### config.mk
export PLATFORM = asap7
export DESIGN_NAME = irq_timer_ctrl_flat
export DESIGN_NICKNAME = d
export VERILOG_FILES = /design/src/rtl/irq_timer_ctrl_if.sv /design/src/rtl/irq_timer_ctrl.sv /design/src/flat_wrapper.sv
export SDC_FILE = /design/constraint.sdc
export NUM_CORES = 1
export LEC_CHECK = 0
export ABC_AREA = 1
export BUFFER_PORTS_ARGS = -buffer_cell BUFx2_ASAP7_75t_R
export CAP_MARGIN = 5
export CORE_MARGIN = 2.5
export CORE_UTILIZATION = 55
export CORNER = BC
export CTS_BUF_LIST = BUFx8_ASAP7_75t_R BUFx16f_ASAP7_75t_R
export DETAILED_ROUTE_END_ITERATION = 6
export GPL_TIMING_DRIVEN = 0
export PLACE_DENSITY_LB_ADDON = 0.05
export SETUP_SLACK_MARGIN = 5.0
export SYNTH_ARGS = -nofsm -noshare
export SYNTH_HDL_FRONTEND = slang
export SYNTH_SLANG_ARGS = --single-unit
### constraint.sdc
# times in ps, capacitances in fF
create_clock -name clk_i -period 689 [get_ports clk_i]
set_clock_uncertainty 20 [all_clocks]
set_input_delay 0 -clock clk_i [delete_from_list [all_inputs] [get_ports clk_i]]
set_output_delay 0 -clock clk_i [all_outputs]
set_load 10 [all_outputs]
### src/rtl/irq_timer_ctrl_if.sv
// Bus between the CPU and the timer/interrupt controller: channel configuration,
// interrupt handshake and status outputs.
interface irq_timer_ctrl_if #(
  parameter int N_CH  = 4,
  parameter int CNT_W = 8
);
  localparam int CH_W = $clog2(N_CH);

  logic             cfg_we;
  logic [CH_W-1:0]  cfg_ch;
  logic [CNT_W-1:0] cfg_period;
  logic             cfg_mode;
  logic             cfg_en;
  logic             irq_ack;
  logic             irq_done;
  logic             irq;
  logic [CH_W-1:0]  irq_vec;
  logic [N_CH-1:0]  pending;
  logic [N_CH-1:0]  overrun;
  logic             busy;

  modport master (
    output cfg_we, cfg_ch, cfg_period, cfg_mode, cfg_en, irq_ack, irq_done,
    input  irq, irq_vec, pending, overrun, busy
  );

  modport slave (
    input  cfg_we, cfg_ch, cfg_period, cfg_mode, cfg_en, irq_ack, irq_done,
    output irq, irq_vec, pending, overrun, busy
  );
endinterface

### src/rtl/irq_timer_ctrl.sv
// Multi-channel periodic/one-shot timer feeding a lowest-index-priority
// interrupt controller with an ack/done handshake towards the CPU.
module irq_timer_ctrl #(
  parameter int N_CH  = 4,
  parameter int CNT_W = 8
) (
  input  logic           clk_i,
  input  logic           rst_ni,
  irq_timer_ctrl_if.slave bus
);
  localparam int CH_W = $clog2(N_CH);

  typedef enum logic [1:0] {IDLE, REQ, SERVICE} state_e;

  state_e           state_q;
  logic             irq_q;
  logic [CH_W-1:0]  vec_q;

  logic [CNT_W-1:0] cnt_q    [N_CH];
  logic [CNT_W-1:0] cnt_d    [N_CH];
  logic [CNT_W-1:0] period_q [N_CH];
  logic [CNT_W-1:0] period_d [N_CH];
  logic [N_CH-1:0]  mode_q, mode_d;
  logic [N_CH-1:0]  en_q, en_d;
  logic [N_CH-1:0]  pending_q, pending_d;
  logic [N_CH-1:0]  overrun_q, overrun_d;
  logic [N_CH-1:0]  tick;
  logic [CH_W-1:0]  lowestVec;
  logic             ackTaken;

  assign ackTaken = (state_q == REQ) && bus.irq_ack;

  always_comb begin
    lowestVec = '0;
    for (int i = N_CH - 1; i >= 0; i--) begin
      if (pending_q[i]) lowestVec = CH_W'(i);
    end
  end

  // A config write overrides the counter datapath of its channel, but a tick
  // on that same edge still sets pending, and set always beats the ack clear.
  always_comb begin
    pending_d = pending_q;
    overrun_d = overrun_q;
    mode_d    = mode_q;
    en_d      = en_q;
    tick      = '0;
    for (int i = 0; i < N_CH; i++) begin
      cnt_d[i]    = cnt_q[i];
      period_d[i] = period_q[i];
      tick[i]     = en_q[i] && (period_q[i] != '0) &&
                    (cnt_q[i] == period_q[i] - CNT_W'(1));
      if (tick[i]) begin
        cnt_d[i] = '0;
        if (mode_q[i]) en_d[i] = 1'b0;
      end else if (en_q[i] && (period_q[i] != '0)) begin
        cnt_d[i] = cnt_q[i] + CNT_W'(1);
      end
      if (ackTaken && (vec_q == CH_W'(i))) pending_d[i] = 1'b0;
      if (tick[i]) begin
        pending_d[i] = 1'b1;
        if (pending_q[i]) overrun_d[i] = 1'b1;
      end
      if (bus.cfg_we && (bus.cfg_ch == CH_W'(i))) begin
        period_d[i]  = bus.cfg_period;
        mode_d[i]    = bus.cfg_mode;
        en_d[i]      = bus.cfg_en;
        cnt_d[i]     = '0;
        overrun_d[i] = 1'b0;
      end
    end
  end

  always_ff @(posedge clk_i or negedge rst_ni) begin
    if (!rst_ni) begin
      for (int i = 0; i < N_CH; i++) begin
        cnt_q[i]    <= '0;
        period_q[i] <= '0;
      end
      mode_q    <= '0;
      en_q      <= '0;
      pending_q <= '0;
      overrun_q <= '0;
    end else begin
      for (int i = 0; i < N_CH; i++) begin
        cnt_q[i]    <= cnt_d[i];
        period_q[i] <= period_d[i];
      end
      mode_q    <= mode_d;
      en_q      <= en_d;
      pending_q <= pending_d;
      overrun_q <= overrun_d;
    end
  end

  // Priority is sampled only when leaving IDLE; the vector then stays frozen
  // through REQ and SERVICE regardless of newer or higher-priority ticks.
  always_ff @(posedge clk_i or negedge rst_ni) begin
    if (!rst_ni) begin
      state_q <= IDLE;
      irq_q   <= 1'b0;
      vec_q   <= '0;
    end else begin
      case (state_q)
        IDLE: begin
          irq_q <= 1'b0;
          if (|pending_q) begin
            state_q <= REQ;
            irq_q   <= 1'b1;
            vec_q   <= lowestVec;
          end
        end
        REQ: begin
          if (bus.irq_ack) begin
            state_q <= SERVICE;
            irq_q   <= 1'b0;
          end
        end
        SERVICE: begin
          irq_q <= 1'b0;
          if (bus.irq_done) state_q <= IDLE;
        end
        default: begin
          state_q <= IDLE;
          irq_q   <= 1'b0;
        end
      endcase
    end
  end

  assign bus.irq     = irq_q;
  assign bus.irq_vec = vec_q;
  assign bus.pending = pending_q;
  assign bus.overrun = overrun_q;
  assign bus.busy    = (state_q != IDLE);
endmodule
### src/flat_wrapper.sv
// flat-port wrapper written by rule: the top's interface ports become plain ports
module irq_timer_ctrl_flat 
#(
  parameter int N_CH  = 4,
  parameter int CNT_W = 8
)
  (clk_i, rst_ni, bus_cfg_we, bus_cfg_ch, bus_cfg_period, bus_cfg_mode, bus_cfg_en, bus_irq_ack, bus_irq_done, bus_irq, bus_irq_vec, bus_pending, bus_overrun, bus_busy);
  irq_timer_ctrl_if #(.N_CH(N_CH), .CNT_W(CNT_W)) bus_i ();
  input  logic clk_i;
  input  logic rst_ni;
  input wire logic [$bits(bus_i.cfg_we)-1:0] bus_cfg_we;
  input wire logic [$bits(bus_i.cfg_ch)-1:0] bus_cfg_ch;
  input wire logic [$bits(bus_i.cfg_period)-1:0] bus_cfg_period;
  input wire logic [$bits(bus_i.cfg_mode)-1:0] bus_cfg_mode;
  input wire logic [$bits(bus_i.cfg_en)-1:0] bus_cfg_en;
  input wire logic [$bits(bus_i.irq_ack)-1:0] bus_irq_ack;
  input wire logic [$bits(bus_i.irq_done)-1:0] bus_irq_done;
  output wire logic [$bits(bus_i.irq)-1:0] bus_irq;
  output wire logic [$bits(bus_i.irq_vec)-1:0] bus_irq_vec;
  output wire logic [$bits(bus_i.pending)-1:0] bus_pending;
  output wire logic [$bits(bus_i.overrun)-1:0] bus_overrun;
  output wire logic [$bits(bus_i.busy)-1:0] bus_busy;
  assign bus_i.cfg_we = bus_cfg_we;
  assign bus_i.cfg_ch = bus_cfg_ch;
  assign bus_i.cfg_period = bus_cfg_period;
  assign bus_i.cfg_mode = bus_cfg_mode;
  assign bus_i.cfg_en = bus_cfg_en;
  assign bus_i.irq_ack = bus_irq_ack;
  assign bus_i.irq_done = bus_irq_done;
  assign bus_irq = bus_i.irq;
  assign bus_irq_vec = bus_i.irq_vec;
  assign bus_pending = bus_i.pending;
  assign bus_overrun = bus_i.overrun;
  assign bus_busy = bus_i.busy;
  irq_timer_ctrl #(.N_CH(N_CH), .CNT_W(CNT_W)) u_core (.clk_i(clk_i), .rst_ni(rst_ni), .bus(bus_i));
endmodule
### asap7_excerpts/config.mk
# Some lines of asap7/config.mk
# The design's config.mk overrides what is set with ?=.
export DONT_USE_CELLS          = *x1p*_ASAP7* *xp*_ASAP7*
export DONT_USE_CELLS          += SDF* ICG*
export IO_PLACER_H             ?= M4
export IO_PLACER_V             ?= M5
export PLACE_DENSITY ?= 0.60
export MIN_ROUTING_LAYER       ?= M2
export MIN_CLK_ROUTING_LAYER   ?= M4
export MAX_ROUTING_LAYER       ?= M7
### asap7_excerpts/tech.lef
# Some lines of asap7/lef/asap7_tech_1x_201209.lef
LAYER M1
  TYPE ROUTING ;
  DIRECTION VERTICAL ;
  PITCH 0.036 ;
  WIDTH 0.018 ;
END M1
LAYER M2
  TYPE ROUTING ;
  DIRECTION HORIZONTAL ;
  WIDTH 0.018 ;
  PITCH 0.045 0.036 ;
END M2
LAYER M3
  TYPE ROUTING ;
  DIRECTION VERTICAL ;
  PITCH 0.036 ;
  WIDTH 0.018 ;
END M3
LAYER M4
  TYPE ROUTING ;
  DIRECTION HORIZONTAL ;
  PITCH 0.048 ;
  WIDTH 0.024 ;
END M4
LAYER M5
  TYPE ROUTING ;
  DIRECTION VERTICAL ;
  PITCH 0.048 ;
  WIDTH 0.024 ;
END M5
LAYER M6
  TYPE ROUTING ;
  DIRECTION HORIZONTAL ;
  PITCH 0.064 ;
  WIDTH 0.032 ;
END M6
LAYER M7
  TYPE ROUTING ;
  DIRECTION VERTICAL ;
  PITCH 0.064 ;
  WIDTH 0.032 ;
  TYPE ROUTING ;
  DIRECTION VERTICAL ;
END M7
# Some lines of asap7/lef/asap7sc7p5t_28_R_1x_220121a.lef
SITE asap7sc7p5t
  CLASS CORE ;
  SIZE 0.054 BY 0.270 ;
END asap7sc7p5t
### asap7_excerpts/setRC.tcl
# Some lines of asap7/setRC.tcl
# kohm/um and fF/um, for estimates until the routed wires are extracted.
set_layer_rc -layer M2 -resistance 4.62311E-02 -capacitance 1.84542E-01
set_layer_rc -layer M3 -resistance 3.63251E-02 -capacitance 1.53955E-01
set_layer_rc -layer M4 -resistance 2.03083E-02 -capacitance 1.89434E-01
set_layer_rc -layer M5 -resistance 1.93005E-02 -capacitance 1.71593E-01
set_layer_rc -layer M6 -resistance 1.18619E-02 -capacitance 1.76146E-01
set_layer_rc -layer M7 -resistance 1.25311E-02 -capacitance 1.47030E-01
set_wire_rc -signal -resistance 3.23151E-02 -capacitance 1.73323E-01
set_wire_rc -clock -resistance 5.13971E-02 -capacitance 1.44549E-01
### asap7_excerpts/cells.lib
/* Excerpt of the cell library that the flow read, with its values unchanged. It holds, for a
   selection of cell families, the type with the most total area after synthesis of run 1. It also
   covers part of the worst setup path after synthesis of run 1. Some of that path's arcs have their
   delay table, in full. The other tables are samples, cut to their first index points. Units and
   nominal conditions, the same in each file, are given once. Other cells, attributes and tables are
   omitted. */
/* asap7/lib/NLDM/asap7sc7p5t_OA_RVT_FF_nldm_211120.lib.gz */
library (asap7sc7p5t_OA_RVT_FF_nldm_211120) {
  delay_model : table_lookup;
  capacitive_load_unit (1,ff);
  leakage_power_unit : "1pW";
  time_unit : "1ps";
  voltage_unit : "1V";
  nom_temperature : 0;
  nom_voltage : 0.77;
  operating_conditions (PVT_0P77V_0C) {
    process : 1;
    temperature : 0;
    voltage : 0.77;
  }
  lu_table_template (delay_template_7x7_x1) {
    variable_1 : input_net_transition;
    variable_2 : total_output_net_capacitance;
  }
  cell (OAI21x1_ASAP7_75t_R) {
    area : 0.11664;
    pin (Y) {
      direction : output;
      function : "(!A1 * !A2) + (!B)";
      timing () {
        related_pin : "A2";
        timing_sense : negative_unate;
        timing_type : combinational;
        cell_rise (delay_template_7x7_x1) {
          index_1 ("5, 10, 20, 40, 80, 160, 320");
          index_2 ("0.72, 1.44, 2.88, 5.76, 11.52, 23.04, 46.08");
          values ( \
            "7.62249, 9.5004, 13.1941, 20.5259, 35.1274, 64.3086, 122.646", \
            "8.79694, 10.7015, 14.4116, 21.754, 36.3768, 65.5727, 123.861", \
            "10.6223, 12.7978, 16.8088, 24.1873, 38.8103, 68.0325, 126.366", \
            "13.2696, 15.9262, 20.5735, 28.794, 43.4584, 72.717, 131.206", \
            "17.2274, 20.5181, 26.2519, 36.0986, 52.9224, 82.4706, 140.835", \
            "23.354, 27.4966, 34.5892, 46.7621, 66.4664, 100.974, 160.968", \
            "32.9131, 38.2257, 47.4283, 62.7154, 87.3468, 128.026, 197.173" \
          );
        }
      }
    }
    pin (A1) {
      direction : input;
      capacitance : 1.23921;
    }
    pin (A2) {
      direction : input;
      capacitance : 1.07892;
    }
    pin (B) {
      direction : input;
      capacitance : 1.37889;
    }
  }
}
/* asap7/lib/NLDM/asap7sc7p5t_SIMPLE_RVT_FF_nldm_211120.lib.gz */
library (asap7sc7p5t_SIMPLE_RVT_FF_nldm_250407) {
  lu_table_template (delay_template_7x7) {
    variable_1 : input_net_transition;
    variable_2 : total_output_net_capacitance;
  }
  power_lut_template (power_template_7x7) {
    variable_1 : input_transition_time;
    variable_2 : total_output_net_capacitance;
  }
  cell (NAND2x1_ASAP7_75t_R) {
    area : 0.08748;
    cell_leakage_power : 73.0228;
    leakage_power () {
      value : 73.0228;
    }
    pin (Y) {
      direction : output;
      function : "(!A) + (!B)";
    }
    pin (A) {
      direction : input;
      capacitance : 1.07898;
    }
    pin (B) {
      direction : input;
      capacitance : 1.08055;
    }
  }
  cell (NAND2x2_ASAP7_75t_R) {
    area : 0.1458;
    pin (Y) {
      direction : output;
      function : "(!A) + (!B)";
      timing () {
        related_pin : "A";
        timing_sense : negative_unate;
        timing_type : combinational;
        cell_rise (delay_template_7x7) {
          index_1 ("5, 10, 20, 40, 80, 160, 320");
          index_2 ("1.44, 2.88, 5.76, 11.52, 23.04, 46.08, 92.16");
          values ( \
            "7.70223, 9.71987, 13.6363, 21.3366, 36.6264, 67.135, 128.084", \
            "9.34862, 11.3785, 15.3199, 23.0438, 38.3531, 68.8662, 129.848", \
            "12.2252, 14.6549, 18.7669, 26.515, 41.8539, 72.3806, 133.367", \
            "16.3774, 19.5022, 24.8643, 33.517, 48.88, 79.4439, 140.475", \
            "22.4811, 26.5498, 33.5988, 44.9362, 62.9085, 93.5507, 154.657", \
            "31.7285, 37.1278, 46.3945, 61.2255, 84.9883, 121.485, 183.076", \
            "46.8582, 53.7978, 65.5195, 85.1937, 116.415, 164.683, 238.864" \
          );
        }
      }
    }
    pin (A) {
      direction : input;
      capacitance : 2.09909;
    }
    pin (B) {
      direction : input;
      capacitance : 2.22176;
    }
  }
  cell (NOR2x1_ASAP7_75t_R) {
    area : 0.08748;
    cell_leakage_power : 45.8729;
    leakage_power () {
      value : 45.8729;
    }
    pin (Y) {
      direction : output;
      function : "(!A * !B)";
      internal_power () {
        related_pin : "B";
        rise_power (power_template_7x7) {
          index_1 ("5, 10");
          index_2 ("0.72, 1.44, 2.88");
          values ( \
            "0.582777, 0.596245, 0.607077", \
            "0.567803, 0.578972, 0.593691" \
          );
        }
      }
    }
    pin (A) {
      direction : input;
      capacitance : 1.08944;
    }
    pin (B) {
      direction : input;
      capacitance : 1.10419;
    }
  }
  cell (NOR2x2_ASAP7_75t_R) {
    area : 0.1458;
    pin (Y) {
      direction : output;
      function : "(!A * !B)";
      timing () {
        related_pin : "A";
        timing_sense : negative_unate;
        timing_type : combinational;
        cell_fall (delay_template_7x7) {
          index_1 ("5, 10, 20, 40, 80, 160, 320");
          index_2 ("1.44, 2.88, 5.76, 11.52, 23.04, 46.08, 92.16");
          values ( \
            "6.93264, 8.73211, 12.1946, 18.9811, 32.4361, 59.2911, 112.931", \
            "8.44666, 10.2645, 13.7471, 20.5541, 34.041, 60.8854, 114.546", \
            "10.7156, 13.02, 16.8879, 23.7455, 37.2477, 64.1424, 117.774", \
            "13.7775, 16.8085, 21.8272, 29.9906, 43.7167, 70.5953, 124.258", \
            "17.9366, 21.8517, 28.4557, 39.1611, 55.9979, 83.5882, 137.283", \
            "23.6692, 28.6913, 37.2894, 51.4539, 73.5418, 107.884, 163.325", \
            "31.7071, 38.2692, 49.5177, 67.7089, 96.9505, 142.348, 211.687" \
          );
        }
      }
    }
    pin (A) {
      direction : input;
      capacitance : 2.10831;
    }
    pin (B) {
      direction : input;
      capacitance : 2.22658;
    }
  }
  cell (XOR2x2_ASAP7_75t_R) {
    area : 0.16038;
    cell_leakage_power : 157.72;
    leakage_power () {
      value : 157.72;
    }
    pin (Y) {
      direction : output;
      function : "(A * !B) + (!A * B)";
    }
    pin (A) {
      direction : input;
      capacitance : 0.995826;
    }
    pin (B) {
      direction : input;
      capacitance : 1.08174;
    }
  }
}
/* asap7/lib/NLDM/asap7sc7p5t_SEQ_RVT_FF_nldm_220123.lib */
library (asap7sc7p5t_SEQ_RVT_FF_nldm_220123) {
  power_lut_template (passive_power_template_7x1) {
    variable_1 : input_transition_time;
  }
  cell (DFFASRHQNx1_ASAP7_75t_R) {
    area : 0.37908;
    leakage_power () {
      value : 190.671;
    }
    pin (QN) {
      direction : output;
      function : "IQN";
    }
    pin (CLK) {
      direction : input;
      capacitance : 0.503152;
      internal_power () {
        when : "(!D * !RESETN * !SETN * !QN)";
        rise_power (passive_power_template_7x1) {
          index_1 ("5, 10");
          values ( \
            "0.3345, 0.32966" \
          );
        }
      }
    }
    pin (D) {
      direction : input;
      capacitance : 0.623429;
    }
    pin (RESETN) {
      direction : input;
      capacitance : 0.802909;
    }
    pin (SETN) {
      direction : input;
      capacitance : 1.16446;
    }
    ff (IQN,IQNN) {
      clear : "!SETN";
      clocked_on : "CLK";
      next_state : "!D";
      preset : "!RESETN";
    }
  }
}
Use of the excerpt's cells after synthesis of run 1
cells by type
  cell              count  area (µm²)
  DFFASRHQNx1       85     32.222
  NOR2x1            81     7.086
  XOR2x2            41     6.576
  NAND2x1           64     5.599
  OAI21x1           29     3.383
  NAND2x2           9      1.312
  NOR2x2            7      1.021
  other types (25)  257    22.439
  total             573    79.636

Worst setup path after synthesis of run 1, arc by arc
OpenSTA, ideal clock, no wires.

launch
  kind = flip-flop to flip-flop
  clock arrival at the launching flip-flop = 0.0 ps

arc by arc
  cell         timing arc  transitions  slew at the input (ps)  fanout  output load (fF)  arc delay (ps)
  DFFASRHQNx1  CLK->QN     rise->fall   0.0                     5       5.81              55.0
  NAND2x2      A->Y        fall->rise   40.7                    4       5.14              23.9
  NOR2x2       A->Y        rise->fall   27.6                    3       3.12              14.8
  NAND2x1      A->Y        fall->rise   16.5                    3       3.08              18.1
  XOR2x2       A->Y        rise->fall   24.7                    1       1.05              24.0
  NAND2x1      A->Y        fall->rise   7.8                     1       1.44              10.7
  NOR3x1       A->Y        rise->fall   13.9                    2       2.17              12.9
  AOI21x1      A2->Y       fall->rise   19.4                    6       5.82              24.1
  NAND2x2      B->Y        rise->fall   41.5                    4       4.33              15.1
  OAI21x1      A2->Y       fall->rise   20.1                    1       0.62              10.3

end of the path
  arrival = 209.0 ps
  data required time = 653.9 ps
  setup slack = 444.9 ps

==> results.sh, run 1 <==
export IMPL_clock_latency_ps=42
export IMPL_cts_tree="built"
export IMPL_tns_ps=0
export IMPL_seqPwrFrac_pct=32.9
export IMPL_start_util_pct=57.2
export IMPL_reg2reg_slack_ps=429
export IMPL_cts_root_buf="BUFx8"
export IMPL_p_sw_share_pct=41.4
export IMPL_antennaDiodeCount=0
export IMPL_nNetsFinal=787
export IMPL_drtAntennaViolNets=0
export IMPL_synth_seq_cells=85
export IMPL_setup_viol=0
export IMPL_grt_pass1_vias=5053
export IMPL_drv_slew=0
export IMPL_finalWeightedCongestion=0.549
export IMPL_synth_top_area_share_pct=40.5
export IMPL_rsz0062_at_grt="no"
export IMPL_fin_crit_sh_pct=37.8
export IMPL_clock_sinks=85
export IMPL_clock_fmax_mhz=3840
export IMPL_tightestPinTransition_ps=66.1
export IMPL_io_buffers=28
export IMPL_wirelength_mm=1.44
export IMPL_wl_per_cell_um=1.68
export IMPL_holdCritPathClass="in -> reg"
export IMPL_path_clk_slew_ps=14
export IMPL_num_vias=5354
export IMPL_cts_buffers_inserted=9
export IMPL_status="completed"
export IMPL_drt_pass1_iter_count=4
export IMPL_yosys_top_cells_count="DFFASRHQNx1 (85), NOR2x1 (81), INVx1 (75)"
export IMPL_synthArstFlopShare_pct=100
export IMPL_required_ps=696
export IMPL_cellLeakagePower_nw=49.3
export IMPL_cts_htree_levels=3
export IMPL_p_clk_share_pct=17.2
export IMPL_arrival_ps=268
export IMPL_vias_per_cell=6.24
export IMPL_grt_total_usage_pct=6.23
export IMPL_hold_viol=0
export IMPL_drt_initial_drc_count=75
export IMPL_end_kind="flop"
export IMPL_io_pins=29
export IMPL_synthDistinctLibCells=32
export IMPL_syn_inst=573
export IMPL_ys_seq_area_share_pct=40.5
export IMPL_core_area_um2=139
export IMPL_drive_gt1_share_pct=30.6
export IMPL_grt_pass1_wl_mm=2.37
export IMPL_power_total_w=0.000761
export IMPL_core_rowCount=43
export IMPL_p_sw_w=0.000315
export IMPL_drc_errors=0
export IMPL_dieArea_um2=290
export IMPL_maxCapViolations=0
export IMPL_postSynthAreaPerCell_um2=0.139
export IMPL_cts_setup_buffers=0
export IMPL_pwr_share_comb_pct=49.9
export IMPL_die_h_um=17.0
export IMPL_critPathLaunchType="flop"
export IMPL_yosysTopAreaCell="DFFASRHQNx1"
export IMPL_p_int_w=0.000446
export IMPL_yosys_cell_count_top_type="DFFASRHQNx1"
export IMPL_grt_max_degree=86
export IMPL_clockBufferDepth=2
export IMPL_critical_path_class="reg -> reg"
export IMPL_synthFlopType="DFFASRHQNx1"
export IMPL_power_density_nw_per_um2=7950
export IMPL_ir_worst_vdd_uv=2900
export IMPL_overflow=0
export IMPL_slew_headroom_pct=79.4
export IMPL_ys_warn_count=1
export IMPL_die_w_um=17.0
export IMPL_nFillCells=744
export IMPL_yosys_top_cells_area="DFFASRHQNx1 (40%), NOR2x1 (8.9%), XOR2x2 (8.3%)"
export IMPL_min_period_ps=260
export IMPL_area_growth_pct=20.2
export IMPL_crit_fanout=6
export IMPL_syn_area_um2=79.6
export IMPL_hpwl_mm=1.02
## cells by family after synthesis
family                    count (synthesis)  share of synthesized area [%]
and+or+nand+nor                         231                           28.4
xor gates and xnor gates                 54                           10.9
AOI/OAI and AO/OA                       111                           14.5
other                                     1                         0.0549
buffers and inverters                    91                           5.69
DFF                                      85                           40.5
## timing repair
action,CTS,global route
endpoints found under the hold margin,51,85
resized for setup,0,0
hold buffers,66,6
## metal layers
| metal | wire length (um) | vias up | GRT usage, % |
|---|---|---|---|
| M5 | 25 | 0 | 1.51 |
| M7 | 0 | - | 0 |
| M6 | 0 | 0 | 0 |
| M2 | 553 | 2996 | 14.2 |
| M1 | - | 2101 | - |
| M3 | 736 | 239 | 12.8 |
| M4 | 129 | 18 | 1.66 |
## metrics by stage
stage          hold WS [ps]  std cells  instance area [um^2]  setup slack (ps)  utilization [%]
2_1_floorplan         -36.9        657                  83.3               445                -
3_3_place_gp         -0.463        771                  87.9               432             63.1
3_5_place_dp         -0.335        771                  87.9               429             63.1
4_1_cts               0.242        850                  94.6               427             68.0
5_1_grt                3.78        858                  95.7               421             68.8
6_report               5.04        858                  95.7               429             68.8
## critical path: stages (launching register included)
cell         delay [ps]
DFFASRHQNx1          59
NAND2x2              25
NOR2x2               16
NAND2x1              19
XOR2x2               25
NAND2x1              11
NOR3x1               13
AOI21x1              26
NAND2x2              17
OAI21x1              11
## final timing paths
kind	to	cells after the start	from
max reg2reg	u_core.cnt_q[10]$_DFFE_PN0P_	9	u_core.period_q[8]$_DFFE_PN0P_
max in group asynchronous	u_core.cnt_q[10]$_DFFE_PN0P_	7	rst_ni
min	u_core.mode_q[0]$_DFFE_PN0P_	6	bus_cfg_mode
min reg2reg	u_core.en_q[0]$_DFFE_PN0P_	1	u_core.en_q[0]$_DFFE_PN0P_
min in group asynchronous	u_core.cnt_q[22]$_DFFE_PN0P_	7	rst_ni
max	u_core.cnt_q[10]$_DFFE_PN0P_	9	u_core.period_q[8]$_DFFE_PN0P_
## area by class of cell
cell class / count / area [um^2] / share of cell area [%]
inverter: 77 / 3.40 / 3.55
sequential: 85 / 32.2 / 33.7
clock buffer: 10 / 1.75 / 1.83
tie: 85 / 3.72 / 3.89
buffer: 14 / 1.14 / 1.19
multi-input combinational: 396 / 42.8 / 44.8
clock inverter: 3 / 0.190 / 0.198
timing repair buffer: 102 / 7.93 / 8.29
tap: 86 / 2.51 / 2.62
## layout by cell type (no fill, tap or decap), types with 7 or more instances in the layout
cell type    netlist  layout
AOI21x1           23      23
TIEHIx1            1      85
AO21x1            47      47
OAI21x1           29      29
BUFx2             10     110
BUFx8              0      10
AND3x1            15      15
NOR3x1             7       7
XOR2x2            41      41
NOR2x2             7       7
XNOR2x2           12      12
NAND2x2            9       9
AND2x2            25      25
INVx1             75      76
DFFASRHQNx1       85      85
NAND3x1            8       8
NAND2x1           64      64
NOR2x1            81      81
## power by group through the flow
stage,logic [W],clock network [W],registers [W]
2_1_floorplan,0.000330,0,0.000247
3_3_place_gp,0.000361,0,0.000253
3_5_place_dp,0.000366,0,0.000254
4_1_cts,0.000379,0.000133,0.000250
5_1_grt,0.000397,0.000139,0.000253
6_report,0.000380,0.000131,0.000250
## registers in the layout, indices dropped and copies added (netlist names)
name	cells
u_core.period_q	32
u_core.bus.irq_vec	2
u_core.state_q	2
u_core.en_q	4
u_core.mode_q	4
u_core.cnt_q	32
u_core.bus.pending	4
u_core.bus.overrun	4
u_core.bus.irq	1
Note: power is estimated with default switching activity, not from simulation.
==> run 2, diff against run 1 <==
--- a/config.mk
+++ b/config.mk
@@ -5,7 +5,7 @@
 export SDC_FILE = /design/constraint.sdc
 export NUM_CORES = 1
 export LEC_CHECK = 0
-export ABC_AREA = 1
+export ABC_AREA = 0
 export BUFFER_PORTS_ARGS = -buffer_cell BUFx2_ASAP7_75t_R
 export CAP_MARGIN = 5
 export CORE_MARGIN = 2.5
==> constraint.sdc (replaced) <==
# times in ps, capacitances in fF
create_clock -name clk_i -period 240 [get_ports clk_i]
set_clock_uncertainty 20 [all_clocks]
set_input_delay 0 -clock clk_i [delete_from_list [all_inputs] [get_ports clk_i]]
set_output_delay 0 -clock clk_i [all_outputs]
set_load 10 [all_outputs]
==> results.sh, run 2 <==
export IMPL_status="finished, violations left"
export IMPL_violations="setup timing"
export IMPL_reg_top3="u_core.cnt_q: 32 flops, u_core.period_q: 32 flops"
export IMPL_hpwl_mm=1.06
export IMPL_grt_pass1_vias=5346
export IMPL_cp_endpoint="u_core.cnt_q[18]$_DFFE_PN0P_"
export IMPL_ir_worst_vdd_uv=8350
export IMPL_syn_area_um2=74.9
export IMPL_antennaDiodeCount=0
export IMPL_synth_seq_cells=85
export IMPL_cts_tree="built"
export IMPL_holdCritPathClass="in -> async"
export IMPL_tightestPinTransition_ps=72.2
export IMPL_finalWeightedCongestion=0.557
export IMPL_crit_start="u_core.period_q[17]$_DFFE_PN0P_"
export IMPL_r2r_cells=8
export IMPL_r2r_start="u_core.period_q[17]$_DFFE_PN0P_"
export IMPL_die_w_um=16.7
export IMPL_drt_initial_drc_count=204
export IMPL_core_area_um2=132
export IMPL_synthArstFlopShare_pct=100
export IMPL_clock_sinks=85
export IMPL_drtAntennaViolNets=0
export IMPL_grt_total_usage_pct=6.95
export IMPL_reg2reg_slack_ps=-21
export IMPL_io_pins=29
export IMPL_setup_viol=35
export IMPL_cts_buffers_inserted=9
export IMPL_die_h_um=16.7
export IMPL_path_cells="AND4x2, BUFx6f, AOI211x1, OR4x1, OR5x2, AND2x4, AND4x1, AO221x2"
export IMPL_drt_pass1_iter_count=4
export IMPL_drive_gt1_share_pct=39.9
export IMPL_slowest_stage="DFFASRHQNx1"
export IMPL_cts_root_buf="BUFx8"
export IMPL_final_cell_mix="BUFx2 (114), DFFASRHQNx1 (85), TIEHIx1 (85)"
export IMPL_dieArea_um2=278
export IMPL_start_util_pct=56.9
export IMPL_area_growth_pct=28.8
export IMPL_required_ps=258
export IMPL_wirelength_mm=1.64
export IMPL_yosys_top_cells_count="DFFASRHQNx1 (85), AO21x1 (58), INVx1 (56)"
export IMPL_core_rowCount=42
export IMPL_critical_path_max_stage_delay_ps=52
export IMPL_drv_slew=0
export IMPL_wl_per_cell_um=1.90
export IMPL_setup_slack_ps=-20.9
export IMPL_final_cell_area_um2=96.5
export IMPL_num_vias=5962
export IMPL_drc_errors=0
export IMPL_yosys_cell_count_top_type="DFFASRHQNx1"
export IMPL_clockBufferDepth=2
export IMPL_tns_ps=-286
export IMPL_syn_inst=529
export IMPL_yosys_top_cells_area="DFFASRHQNx1 (43%), AO21x1 (6.8%), XNOR2x2 (4.7%)"
export IMPL_end_kind="flop"
export IMPL_clock_latency_ps=42
export IMPL_path_clk_slew_ps=13
export IMPL_power_density_nw_per_um2=24200
export IMPL_nNetsFinal=791
export IMPL_arrival_ps=279
export IMPL_vias_per_cell=6.91
export IMPL_dp_worst_setup_slack_ps=-42.3
export IMPL_finalNonFillerCells=863
export IMPL_synthDistinctLibCells=39
export IMPL_clock_fmax_mhz=3830
export IMPL_critPathLaunchType="flop"
export IMPL_place_area_um2=83.7
export IMPL_cellLeakagePower_nw=52.8
export IMPL_yosysTopAreaCell="DFFASRHQNx1"
export IMPL_grt_max_degree=86
export IMPL_final_common_cell="BUFx2"
export IMPL_synth_top_area_share_pct=43.0
export IMPL_io_buffers=28
export IMPL_overflow=0
export IMPL_postSynthAreaPerCell_um2=0.142
export IMPL_hold_viol=0
export IMPL_cts_htree_levels=3
export IMPL_ys_warn_count=1
export IMPL_critical_path_class="reg -> reg"
export IMPL_placedCellCount=725
export IMPL_maxCapViolations=0
export IMPL_rsz0062_at_grt="yes"
export IMPL_grt_pass1_wl_mm=2.58
export IMPL_slew_headroom_pct=77.4
export IMPL_fin_crit_sh_pct=109
export IMPL_min_period_ps=261
export IMPL_crit_fanout=5
export IMPL_synthFlopType="DFFASRHQNx1"
export IMPL_ys_seq_area_share_pct=43.0
export IMPL_r2r_end="u_core.cnt_q[18]$_DFFE_PN0P_"
## run 2: cell count changes after synthesis, sizes merged, moves of 11 or more
cell,change
OA21,+12
AND3,+25
NOR2,-52
OR3,+28
INV,-21
OR4,+11
AND4,+11
AOI21,-16
XOR2,-21
NAND2,-51
OAI21,-18
## run 2: power breakdown
group,internal [W],total [W],switching (W)
logic,0.000606,0.00116,0.000555
clock network,0.000197,0.000390,0.000193
registers,0.000621,0.000786,0.000166
## run 2: final cells by class
type | instances | area (um^2)
multi-input combinational | 367 | 39.6
clock inverter | 6 | 0.365
fill | 655 | 35.2
inverter | 56 | 2.45
sequential | 85 | 32.2
clock buffer | 10 | 1.75
tie | 85 | 3.72
tap | 84 | 2.45
timing repair buffer | 150 | 12.3
buffer | 20 | 1.66
## run 2: how the worst min path moves through the flow
stage                                                 end     startpoint  slack [ps]  cells after the start
final                         u_core.cnt_q[0]$_DFFE_PN0P_         rst_ni           4                      6
after detailed placement    u_core.state_q[1]$_DFFE_PN0P_   bus_irq_done          -3                      3
after global routing      u_core.period_q[17]$_DFFE_PN0P_  bus_cfg_ch[0]           3                      5
after floorplan                u_core.bus.irq$_DFFE_PN0P_         rst_ni         -37                      0
after global placement      u_core.state_q[1]$_DFFE_PN0P_   bus_irq_done          -3                      3
after CTS                 u_core.period_q[17]$_DFFE_PN0P_  bus_cfg_ch[0]         0.9                      5
## run 2: per-layer routing
| metal | GRT usage [%] | wire [um] |
|---|---|---|
| M5 | 1.94 | 46 |
| M2 | 15.0 | 568 |
| M7 | 0 | 0 |
| M3 | 14.6 | 839 |
| M4 | 2.07 | 184 |
| M6 | 0 | 0 |
## run 2: metrics by stage
| stage | power (W) | util, % | hold slack, ps |
|---|---|---|---|
| after global placement | 0.00180 | 63.6 | -3.37 |
| final | 0.00234 | 73.3 | 3.60 |
| after detailed placement | 0.00182 | 63.6 | -3.35 |
| after CTS | 0.00231 | 71.8 | 0.879 |
| after global routing | 0.00241 | 73.3 | 3.38 |
| after floorplan | 0.00169 | - | -36.9 |
## run 2: timing repair
action                                  in CTS  in global routing
hold buffers                                66                  5
endpoints found under the setup margin      42                 42
setup buffers                               39                  8
cloned                                       1                  1
pin swaps                                   20                 12
gates resized for setup                      6                  4
endpoints found under the hold margin       56                 51
## run 2: logic make-up (layout without fill, tap and decap cells)
logic type             Yosys count  count (layout)  share of synthesized area, %
flip-flops                      85              85                          43.0
buffers and inverters           76             242                          5.37
XOR/XNOR                        42              42                          8.99
AO/OA/AOI/OAI                  119             119                          16.8
other                            1              85                        0.0584
AND/OR/NAND/NOR                206             206                          25.8
## run 2: critical path: cells and delay by family (launching register included)
kind	cells	cell delay (ps)
buf+inv	1	17
compound gates	2	36
flops	1	52
simple gates	5	131
==> run 3, diff against run 2 <==
--- a/config.mk
+++ b/config.mk
@@ -6,13 +6,13 @@
 export NUM_CORES = 1
 export LEC_CHECK = 0
 export ABC_AREA = 0
-export BUFFER_PORTS_ARGS = -buffer_cell BUFx2_ASAP7_75t_R
 export CAP_MARGIN = 5
 export CORE_MARGIN = 2.5
 export CORE_UTILIZATION = 55
 export CORNER = BC
 export CTS_BUF_LIST = BUFx8_ASAP7_75t_R BUFx16f_ASAP7_75t_R
 export DETAILED_ROUTE_END_ITERATION = 6
+export DONT_BUFFER_PORTS = 1
 export GPL_TIMING_DRIVEN = 0
 export PLACE_DENSITY_LB_ADDON = 0.05
 export SETUP_SLACK_MARGIN = 5.0
==> results.sh, run 3 (same netlist as run 2, synthesis figures left out) <==
export IMPL_drive_gt1_share_pct=40.0
export IMPL_critical_path_max_stage_delay_ps=52
export IMPL_io_pins=29
export IMPL_placedCellCount=697
export IMPL_dieArea_um2=278
export IMPL_setup_slack_ps=-21.0
export IMPL_violations="setup timing"
export IMPL_vias_per_cell=6.96
export IMPL_overflow=0
export IMPL_drc_errors=0
export IMPL_drt_initial_drc_count=204
export IMPL_pwr_share_comb_pct=48.8
export IMPL_path_cells="XNOR2x2, OR3x4, AO221x2, OR5x2, AND2x4, AND4x1, AO221x2"
export IMPL_cp_endpoint="u_core.cnt_q[18]$_DFFE_PN0P_"
export IMPL_slowest_stage="DFFASRHQNx1"
export IMPL_num_vias=5993
export IMPL_reg2reg_slack_ps=-21
export IMPL_final_cell_mix="BUFx2 (114), DFFASRHQNx1 (85), TIEHIx1 (85)"
export IMPL_path_buf_inv=0
export IMPL_start_util_pct=56.9
export IMPL_cts_buffers_inserted=9
export IMPL_crit_cells=7
export IMPL_clock_latency_ps=43
export IMPL_core_rowCount=42
export IMPL_required_ps=258
export IMPL_place_area_um2=81.7
export IMPL_r2r_end="u_core.cnt_q[18]$_DFFE_PN0P_"
export IMPL_p_sw_share_pct=39.1
export IMPL_die_h_um=16.7
export IMPL_power_density_nw_per_um2=24500
export IMPL_wl_per_cell_um=1.93
export IMPL_r2r_cells=7
export IMPL_drv_slew=0
export IMPL_tightestPinTransition_ps=125
export IMPL_final_common_cell="BUFx2"
export IMPL_core_area_um2=132
export IMPL_io_buffers=0
export IMPL_crit_top_cell="AO221x2"
export IMPL_clock_sinks=85
export IMPL_rsz0062_at_grt="yes"
export IMPL_drt_pass1_iter_count=4
export IMPL_cts_root_buf="BUFx8"
export IMPL_hpwl_mm=1.05
export IMPL_end_kind="flop"
export IMPL_critPathLaunchType="flop"
export IMPL_arrival_ps=279
export IMPL_r2r_start="u_core.period_q[17]$_DFFE_PN0P_"
export IMPL_path_delay_family="simple AND/OR/NAND/NOR gates"
export IMPL_final_cell_area_um2=96.3
export IMPL_wirelength_mm=1.66
export IMPL_min_period_ps=261
export IMPL_hold_viol=0
export IMPL_finalWeightedCongestion=0.559
export IMPL_nNetsFinal=789
export IMPL_holdCritPathClass="in -> async"
export IMPL_antennaDiodeCount=0
export IMPL_slew_headroom_pct=60.8
export IMPL_ff_latch_area_um2=32.2
export IMPL_ir_worst_vdd_uv=9090
export IMPL_die_w_um=16.7
export IMPL_drtAntennaViolNets=0
export IMPL_maxCapViolations=0
export IMPL_finalNonFillerCells=861
export IMPL_path_clk_slew_ps=14
export IMPL_grt_max_degree=86
export IMPL_status="finished, violations left"
export IMPL_fin_crit_sh_pct=109
export IMPL_crit_start="u_core.period_q[17]$_DFFE_PN0P_"
export IMPL_clock_fmax_mhz=3830
export IMPL_cellLeakagePower_nw=52.4
export IMPL_nFillCells=655
export IMPL_seqPwrFrac_pct=33.4
export IMPL_reg_top3="u_core.cnt_q: 32 flops, u_core.period_q: 32 flops"
export IMPL_area_growth_pct=28.5
export IMPL_crit_fanout=4
export IMPL_p_int_w=0.00144
export IMPL_clockBufferDepth=2
export IMPL_setup_viol=35
export IMPL_cts_htree_levels=3
export IMPL_grt_pass1_wl_mm=2.68
export IMPL_cts_tree="built"
export IMPL_p_clk_share_pct=17.8
export IMPL_critical_path_class="reg -> reg"
export IMPL_p_sw_w=0.000921
export IMPL_grt_total_usage_pct=7.23
export IMPL_multi_input_comb_area_um2=39.6
export IMPL_grt_pass1_vias=5432
[run 3: changes by cell type in the layout (fill, tap and decap cells not counted), moves of 2 or more]
cell	before	now
BUFx16f	2	0
BUFx3	49	46
BUFx8	10	13
INVx1	58	56
[run 3: metal layers]
metal,wire length (um),GRT usage (%),vias to the layer above
M1,-,-,2230
M2,571,15.8,3332
M3,860,15.2,390
M4,192,2.28,41
M5,38,1.63,0
M6,0,0,0
M7,0,0,-
[run 3: final cells by class]
class / count / share of cell area [%]
Buffer: 20 / 1.73
Tie cell: 85 / 3.86
Clock inverter: 5 / 0.424
Sequential cell: 85 / 33.5
Tap cell: 84 / 2.54
Timing Repair Buffer: 148 / 12.3
Inverter: 56 / 2.54
Clock buffer: 11 / 2.00
Multi-Input combinational cell: 367 / 41.1
[run 3: stage by stage]
| stage | power, W | setup slack [ps] | hold WS (ps) | util, % | setup TNS [ps] |
|---|---|---|---|---|---|
| floorplan | 0.00169 | -27.1 | -36.9 | - | -210 |
| global placement | 0.00175 | -40.1 | -29.0 | 62.0 | -560 |
| detailed placement | 0.00177 | -41.4 | -29.1 | 62.0 | -619 |
| CTS | 0.00233 | -21.5 | 3.64 | 72.6 | -291 |
| global route | 0.00243 | -24.3 | 4.91 | 73.1 | -453 |
| finish | 0.00236 | -21.0 | 4.46 | 73.1 | -322 |
[run 3: power groups by stage]
| stage | Sequential (W) | Clock [W] | Combinational, W |
|---|---|---|---|
| after global placement | 0.000810 | 0 | 0.000943 |
| after floorplan | 0.000784 | 0 | 0.000903 |
| after CTS | 0.000786 | 0.000425 | 0.00112 |
| after global routing | 0.000797 | 0.000441 | 0.00119 |
| final | 0.000787 | 0.000420 | 0.00115 |
| after detailed placement | 0.000812 | 0 | 0.000959 |
[run 3: worst min path at each step]
stage,start,endpoint,depth (start not counted)
2_1_floorplan,rst_ni,u_core.bus.irq$_DFFE_PN0P_,0
6_report,rst_ni,u_core.cnt_q[1]$_DFFE_PN0P_,6
3_5_place_dp,rst_ni,u_core.en_q[3]$_DFFE_PN0P_,0
4_1_cts,bus_cfg_period[2],u_core.period_q[2]$_DFFE_PN0P_,6
3_3_place_gp,rst_ni,u_core.period_q[25]$_DFFE_PN0P_,0
5_1_grt,bus_cfg_period[2],u_core.period_q[2]$_DFFE_PN0P_,6
[run 3: what timing repair did]
action,4_1_cts,5_1_grt
hold buffers,101,0
pin swaps,23,13
gates cloned,2,0
endpoints found under the hold margin,157,0
setup buffers,38,7
setup endpoints to repair,43,42
[run 3: worst register-to-register path: stages (launching register included)]
cell	delay [ps]
DFFASRHQNx1	52
XNOR2x2	31
OR3x4	33
AO221x2	25
OR5x2	42
AND2x4	18
AND4x1	12
AO221x2	25
